===== src/rtl/wb_delay_fwd.sv =====
// Writeback delay pipeline: carries register-file writes through DELAY aligned stages.
// It also forwards in-flight values to the decode read ports.
module wb_delay_fwd #(
    parameter int DELAY  = 2,
    parameter int N_RD   = 2,
    parameter int DATA_W = 32,
    parameter int ADDR_W = 5
) (
    input  logic                         i_clk,
    input  logic                         i_rst,
    input  logic                         i_reg_wr_en,
    input  logic [ADDR_W-1:0]            i_reg_wr_addr,
    input  logic [DATA_W-1:0]            i_reg_wr_val,
    input  logic                         i_stall,
    input  logic [N_RD*ADDR_W-1:0]       i_rd_addr,
    output logic [N_RD-1:0]              o_fwd_hit,
    output logic [N_RD*DATA_W-1:0]       o_fwd_val,
    output logic                         o_reg_wr_en,
    output logic [ADDR_W-1:0]            o_ff_addr,
    output logic [DATA_W-1:0]            o_ff_val,
    output logic [$clog2(DELAY+1)-1:0]   o_pending
);

    localparam int CNT_W = $clog2(DELAY+1);

    logic [DELAY-1:0]             v_q,    v_d;
    logic [DELAY-1:0][ADDR_W-1:0] addr_q, addr_d;
    logic [DELAY-1:0][DATA_W-1:0] val_q,  val_d;
    logic [CNT_W-1:0]             pending_q, pending_d;
    logic                         req_s;

    function automatic logic [CNT_W-1:0] popcount(input logic [DELAY-1:0] vec);
        logic [CNT_W-1:0] cnt;
        cnt = '0;
        for (int k = 0; k < DELAY; k++) begin
            cnt = cnt + CNT_W'(vec[k]);
        end
        return cnt;
    endfunction

    // Writes to x0 are architecturally discarded, so they never occupy a valid slot.
    assign req_s = i_reg_wr_en & (i_reg_wr_addr != {ADDR_W{1'b0}});

    // Next-state: shift one stage per unstalled cycle, otherwise hold everything.
    always_comb begin
        v_d    = v_q;
        addr_d = addr_q;
        val_d  = val_q;
        if (!i_stall) begin
            v_d[0]    = req_s;
            addr_d[0] = i_reg_wr_addr;
            val_d[0]  = i_reg_wr_val;
            for (int k = 1; k < DELAY; k++) begin
                v_d[k]    = v_q[k-1];
                addr_d[k] = addr_q[k-1];
                val_d[k]  = val_q[k-1];
            end
        end else begin
            v_d    = v_q;
            addr_d = addr_q;
            val_d  = val_q;
        end
        pending_d = popcount(v_d);
    end

    // Stage and pending-count registers; reset beats stall and incoming requests.
    always_ff @(posedge i_clk) begin
        if (i_rst) begin
            v_q       <= '0;
            addr_q    <= '0;
            val_q     <= '0;
            pending_q <= '0;
        end else begin
            v_q       <= v_d;
            addr_q    <= addr_d;
            val_q     <= val_d;
            pending_q <= pending_d;
        end
    end

    // Commit is gated by stall so a held oldest entry is written exactly once.
    assign o_reg_wr_en = v_q[DELAY-1] & ~i_stall;
    assign o_ff_addr   = addr_q[DELAY-1];
    assign o_ff_val    = val_q[DELAY-1];
    assign o_pending   = pending_q;

    for (genvar p = 0; p < N_RD; p++) begin : g_port
        logic [ADDR_W-1:0] rd_addr_s;
        logic              match_s;
        logic              hit_s;
        logic [DATA_W-1:0] val_s;

        assign rd_addr_s = i_rd_addr[p*ADDR_W +: ADDR_W];

        // Scan oldest to youngest so later (younger) matches overwrite older ones.
        always_comb begin
            hit_s   = 1'b0;
            val_s   = {DATA_W{1'b0}};
            match_s = 1'b0;
            for (int k = DELAY - 1; k >= 0; k--) begin
                match_s = v_q[k] & (addr_q[k] == rd_addr_s) & (rd_addr_s != {ADDR_W{1'b0}});
                hit_s   = match_s ? 1'b1     : hit_s;
                val_s   = match_s ? val_q[k] : val_s;
            end
            match_s = req_s & (i_reg_wr_addr == rd_addr_s) & (rd_addr_s != {ADDR_W{1'b0}});
            hit_s   = match_s ? 1'b1         : hit_s;
            val_s   = match_s ? i_reg_wr_val : val_s;
        end

        assign o_fwd_hit[p]                = hit_s;
        assign o_fwd_val[p*DATA_W +: DATA_W] = val_s;
    end

endmodule


===== config.mk =====
export PLATFORM = asap7
export DESIGN_NAME = wb_delay_fwd
export DESIGN_NICKNAME = d
export VERILOG_FILES = /design/src/rtl/wb_delay_fwd.sv
export SDC_FILE = /design/constraint.sdc
export NUM_CORES = 1
export LEC_CHECK = 0
export BUFFER_PORTS_ARGS = -buffer_cell BUFx3_ASAP7_75t_R
export CELL_PAD_IN_SITES_DETAIL_PLACEMENT = 0
export CELL_PAD_IN_SITES_GLOBAL_PLACEMENT = 1
export CORE_ASPECT_RATIO = 1.2
export CORE_MARGIN = 1
export CORE_UTILIZATION = 45
export CORNER = BC
export CTS_CLUSTER_SIZE = 20
export DETAILED_ROUTE_END_ITERATION = 12
export HOLD_SLACK_MARGIN = 10.0
export PLACE_DENSITY_LB_ADDON = 0.1
export SLEW_MARGIN = 20
export SYNTH_ARGS = -nofsm -noshare
export SYNTH_HDL_FRONTEND = slang
export SYNTH_SLANG_ARGS = --single-unit

===== constraint.sdc =====
# times in ps, capacitances in fF
create_clock -name i_clk -period 410 [get_ports i_clk]
set_input_delay 41 -clock i_clk [delete_from_list [all_inputs] [get_ports i_clk]]
set_output_delay 41 -clock i_clk [all_outputs]
set_load 0.5 [all_outputs]

==> results of run 1 <==
[timing repair]
| action | 4_1_cts | 5_1_grt |
|---|---|---|
| setup buffers | 0 | 0 |
| endpoints found under the hold margin | 3 | 15 |
| hold buffers | 1 | 13 |
[final cells by class]
| cell class | instances | area share, % |
|---|---|---|
| Clock buffer | 12 | 1.85 |
| Clock inverter | 2 | 0.158 |
| Inverter | 81 | 3.84 |
| Multi-Input combinational cell | 422 | 49.6 |
| Sequential cell | 78 | 24.7 |
| Tap cell | 106 | 3.35 |
| Timing Repair Buffer | 175 | 16.5 |
[how the worst max path moves through the flow]
stage / startpoint / endpoint / cells after the start
3_5_place_dp: i_rd_addr[2] / o_fwd_val[9] / 7
5_1_grt: o_ff_addr[4] / o_fwd_val[19] / 6
3_3_place_gp: i_rd_addr[2] / o_fwd_val[25] / 7
4_1_cts: o_ff_addr[1] / o_fwd_val[9] / 6
2_1_floorplan: o_ff_addr[4] / o_fwd_val[20] / 7
6_report: o_ff_addr[1] / o_fwd_val[14] / 6
[state kept, by name (all words and copies together) (netlist names)]
| register | count |
|---|---|
| o_ff_val | 32 |
| val_q | 32 |
| addr_q | 5 |
| o_ff_addr | 5 |
| o_pending | 2 |
| v_q | 2 |
[power by group through the flow]
stage          combinational, W  sequential (W)  clock (W)
2_1_floorplan          0.000118        0.000330          0
3_3_place_gp           0.000161        0.000332          0
3_5_place_dp           0.000162        0.000332          0
4_1_cts                0.000163        0.000322   0.000214
5_1_grt                0.000173        0.000323   0.000222
6_report               0.000166        0.000322   0.000212
[Yosys cell counts]
master	instances
OR5x1	4
OA21x2	3
BUFx6f	4
OR4x1	1
AO21x1	64
XNOR2x2	3
NAND2x2	1
BUFx3	7
DFFHQNx1	78
OA22x2	64
BUFx2	83
AND4x1	7
AND3x2	3
OR3x1	2
XOR2x2	25
OR2x2	4
INVx1	81
AND3x1	66
AND2x2	7
AOI21x1	2
NAND2x1	78
AND5x1	5
NOR2x2	1
NOR3x1	1
NOR2x1	4
NAND3x1	1
OA211x2	76
[critical path: stages, from the launching register on]
cell,delay (ps)
DFFHQNx1,53
XOR2x2,31
AND3x1,17
AND4x1,93
AND3x1,28
OA22x2,17
BUFx3,12
[kinds of logic after synthesis]
family	share of synthesized area, %
simple gates	21.3
xor+xnor	5.67
flops	28.7
compound gates	30.7
buf+inv	13.6
[metrics by stage]
step	instance area (µm²)	std cells	utilization, %
after floorplan	79.2	675	-
after global placement	89.3	848	51.8
after detailed placement	89.3	848	51.8
after CTS	91.2	863	52.9
after global routing	92.1	876	53.5
final	92.1	876	53.5
[metal layers]
layer | share of wire, % | wire length, µm | global-route usage (%) | vias up
M1 | - | - | - | 2500
M2 | 37 | 773 | 23.1 | 3506
M3 | 49 | 1020 | 21.7 | 394
M4 | 8.5 | 175 | 3.04 | 113
M5 | 4.8 | 100 | 3.83 | 0
M6 | 0 | 0 | 0 | 0
M7 | 0 | 0 | 0 | -
==> results.cfg, run 1 <==
[route]
ant_nets = 0
wl_per_cell_um = 2.36
finalWirelength_mm = 2.07
dr.pass1.iters = 4
drtIter0Drc = 180
drcViolationCount = 0
via_per_inst = 7.43
num_vias = 6513

[yosys]
ys.warnings.count = 1
synth.avg_cell_area_um2 = 0.117
synth_cells = 675
netlist.area_leader.share_pct = 28.7
ys_seq_area_share_pct = 28.7
synth_cell_type_count = 27
synth_area_leaders = DFFHQNx1 (29%), OA22x2 (12%), OA211x2 (11%)
ys_ff_latch = 78
mappedNetlistArea_um2 = 79.2
synth_top_area_cell = DFFHQNx1
syn_nets = 726

[placement]
dp_hpwl_mm = 1.43
gp_congestion = 0.572
portBuffers = 156
pre_cts_slack_ps = 114

[critical_path]
crit_arrival_ps = 309
ff2ff_setup_slack_ps = 275
crit_fanout = 29
reg2reg_to = o_pending[0]
reg2reg_depth = 5
r2r_start = v_q[1]
worstSetupEndpointType = output port
start_kind = flip-flop
crit_type = flip-flop to output port
worst-endpoint-required_ps = 369

[finish]
seq_area_um2 = 22.7
fill_cells = 995
final_layout_size_suffix_gt1_share_pct = 48.8
area_growth_pct = 16.3
nets = 818
multiInputGateArea_um2 = 45.7
insertedDiodeCount = 0
final_common_cell = BUFx3
most-common-layout-cells = BUFx3 (159), INVx1 (81), NAND2x1 (78), DFFHQNx1 (78), OA211x2 (76)

[power]
power.switching_w = 0.000192
pwr-share-clk_pct = 30.3
p_int_w = 0.000508
seq_power_share_pct = 46.0
combPwrFrac_pct = 23.7
powerDensity_mw_per_mm2 = 7600
p_leak_nw = 66.9
power.switching_fraction_pct = 27.4
power.total_w = 0.000700
ir_worst_vdd_mv = 2.00

[sta]
max_freq_mhz = 2860
rsz0062_at_grt = no
fin_tns_setup_ps = 0
post-route-period-util_pct = 85.3
timing.hold.ws_ps = 12.9
relSlewSlack_pct = 36.7
fin_ws_ps = 60.3
worst_pin_slew_ps = 203
fin_skew_ps = 2.74
setup_viol = 0
timing.final.hold_violations = 0
finalCriticalPeriod_ps = 350
drv_slew = 0

[global_route]
grt_overflow = 0
grt_usage_pct = 10.6
grt_pass1_wl_mm = 3.15
grt_max_degree = 84
grt_pass1_vias = 6174

[flow_run]
maxCapViolCount = 0

[clock_tree]
cts-root-buf = BUFx4
cts_buffers = 9
clk_path_buf_depth = 2
cts.clk_slew.worst_paths_ps = 20
clk_latency_ps = 48
cts_tree = done
cts_resized = 0
htree_levels = 3
cts_sinks = 78

[min_path]
whs_path_depth = 2
hold_start = i_reg_wr_addr[2]
holdPathEnd = addr_q[2]
hp-class = input pin to flip-flop

[die]
start_util_pct = 46.0
core-area_um2 = 172
row_count = 53
dieArea_um2 = 233
die_w_um = 14.1
ios = 157
die_height_um = 16.5

[run_status]
status = completed
No activity file was read; power rests on OpenSTA's default activity.
==> run 2, diff against run 1 <==
HOLD_SLACK_MARGIN = unset   (was 10.0)
PLACE_DENSITY_LB_ADDON = 0.05   (was 0.1)
==> run 2 against run 1 <==
Against the previous run:
- clock skew decreased by 0.51 ps
- via count up 0.52%
- first-iteration DRC count grew 15%
- combinational power decreased by 2%
- final area is 1.2% lower
- global-route usage increased by 0.32 points
- critical path type unchanged
- largest cell class unchanged
- highest routed layer unchanged
==> results.cfg, run 2 (same netlist as run 1, synthesis figures left out) <==
[clock_tree]
clk_path_buf_depth = 2
cts.clk_slew.worst_paths_ps = 19
cts-root-buf = BUFx4
cts_sinks = 78
cts_resized = 0
htree_levels = 3
cts_tree = done
clk_latency_ps = 47
cts_buffers = 9

[critical_path]
crit_fanout = 29
ff2ff_setup_slack_ps = 277
start_kind = flip-flop
path_common_cell = AND3x1
cp_slowest_cell = AND4x1
cp-startpoint = o_ff_addr[1]
worst-endpoint-required_ps = 369
path_cells = XOR2x2, AND3x1, AND4x1, AND3x1, OA22x2, BUFx3
max_stage_delay_ps = 97
crit_arrival_ps = 308
crit_type = flip-flop to output port
worstSetupEndpointType = output port
crit_path_end = o_fwd_val[8]
reg2reg_depth = 5
reg2reg_to = o_pending[0]
r2r_start = v_q[1]

[die]
die_w_um = 14.1
die_height_um = 16.5
start_util_pct = 46.0
dieArea_um2 = 233
core-area_um2 = 172
ios = 157
row_count = 53

[power]
powerDensity_mw_per_mm2 = 7510
p_leak_nw = 66.2
ir_worst_vdd_mv = 2.26

[route]
wl_m3_mm = 1.08
wl_m4_um = 172
drtIter0Drc = 207
dr.pass1.iters = 4
drcViolationCount = 0
finalWirelength_mm = 2.12
ant_nets = 0
drt-m2-wl_um = 791
via_per_inst = 7.58
wl_per_cell_um = 2.46
num_vias = 6547

[sta]
max_freq_mhz = 2860
timing.hold.ws_ps = 12.2
worst_pin_slew_ps = 189
drv_slew = 0
post-route-period-util_pct = 85.2
fin_ws_ps = 60.7
fin_tns_setup_ps = 0
setup_viol = 0
timing.final.hold_violations = 0
finalCriticalPeriod_ps = 349
rsz0062_at_grt = no
fin_skew_ps = 2.23
relSlewSlack_pct = 40.9

[global_route]
grt_overflow = 0
grt_usage_pct = 10.9
grt_max_degree = 72
grt_pass1_wl_mm = 3.23
grt_pass1_vias = 6309

[placement]
place_area_um2 = 89.2
dp_hpwl_mm = 1.45
gp_congestion = 0.555
place_inst = 848
portBuffers = 156
pre_cts_slack_ps = 111

[finish]
final_layout_size_suffix_gt1_share_pct = 48.0
instances_no_fill = 864
final_common_cell = BUFx3
fill_cells = 988
area_growth_pct = 14.9
insertedDiodeCount = 0
most-common-layout-cells = BUFx3 (160), INVx1 (81), NAND2x1 (78), DFFHQNx1 (78), OA211x2 (76)
fin_area_um2 = 91.1
nets = 805

[min_path]
whs_path_depth = 2
hp-class = input pin to flip-flop

[run_status]
status = completed

[flow_run]
maxCapViolCount = 0
-- run 2: cell types whose count changed in the layout (fill, tap and decap cells not counted), sizes merged --
cell  delta
BUF     -12
-- run 2: worst max-delay path: cells and delay by family, from the launching register on --
family / cells / cell delay (ps)
and+or+nand+nor: 3 / 142
buffers and inverters: 1 / 12
xor gates and xnor gates: 1 / 30
DFF: 1 / 51
AOI/OAI and AO/OA: 1 / 18
-- run 2: per-stage QoR --
step           total power [W]  utilization (%)
6_report              0.000684             52.8
3_5_place_dp          0.000493             51.8
3_3_place_gp          0.000491             51.8
5_1_grt               0.000703             52.8
4_1_cts               0.000687             52.8
2_1_floorplan         0.000448                -
-- run 2: final cells by class --
class / count / area, µm² / area share, %
well taps: 106 / 3.09 / 3.39
clock buffers: 13 / 1.62 / 1.78
multi-input cells: 422 / 45.7 / 50.2
inverters: 81 / 3.54 / 3.89
flip-flops and latches: 78 / 22.7 / 25.0
repair buffers: 162 / 14.2 / 15.6
clock inverters: 2 / 0.146 / 0.160
-- run 2: worst min-delay path by stage --
stage | from | to | slack, ps
final | i_reg_wr_val[3] | val_q[3] | 12
after global routing | i_reg_wr_val[2] | val_q[2] | 8
after CTS | i_reg_wr_val[13] | val_q[13] | 10
after detailed placement | i_rst | v_q[1] | 53
after global placement | i_rst | o_pending[1] | 53
after floorplan | i_rst | o_pending[1] | 37
-- run 2: layer usage --
layer | vias to the layer above | track usage (%) | share of wire [%]
M2 | 3535 | 23.9 | 37
M1 | 2475 | - | -
M4 | 101 | 2.50 | 8.1
M5 | 0 | 3.86 | 3.9
M6 | 0 | 0 | 0
M7 | - | 0 | 0
M3 | 436 | 22.8 | 51
-- run 2: what timing repair did --
action | CTS | global route
endpoints found under the setup margin | 0 | 0
hold buffers | 1 | 0
setup buffers | 0 | 0
hold endpoints to repair | 2 | 0
-- run 2: where the power goes --
part / leakage (nW) / switching (W) / internal (W)
clock: 1.41 / 0.000101 / 0.0000993
combinational: 52.2 / 0.0000723 / 0.0000895
sequential: 12.5 / 0.0000162 / 0.000306
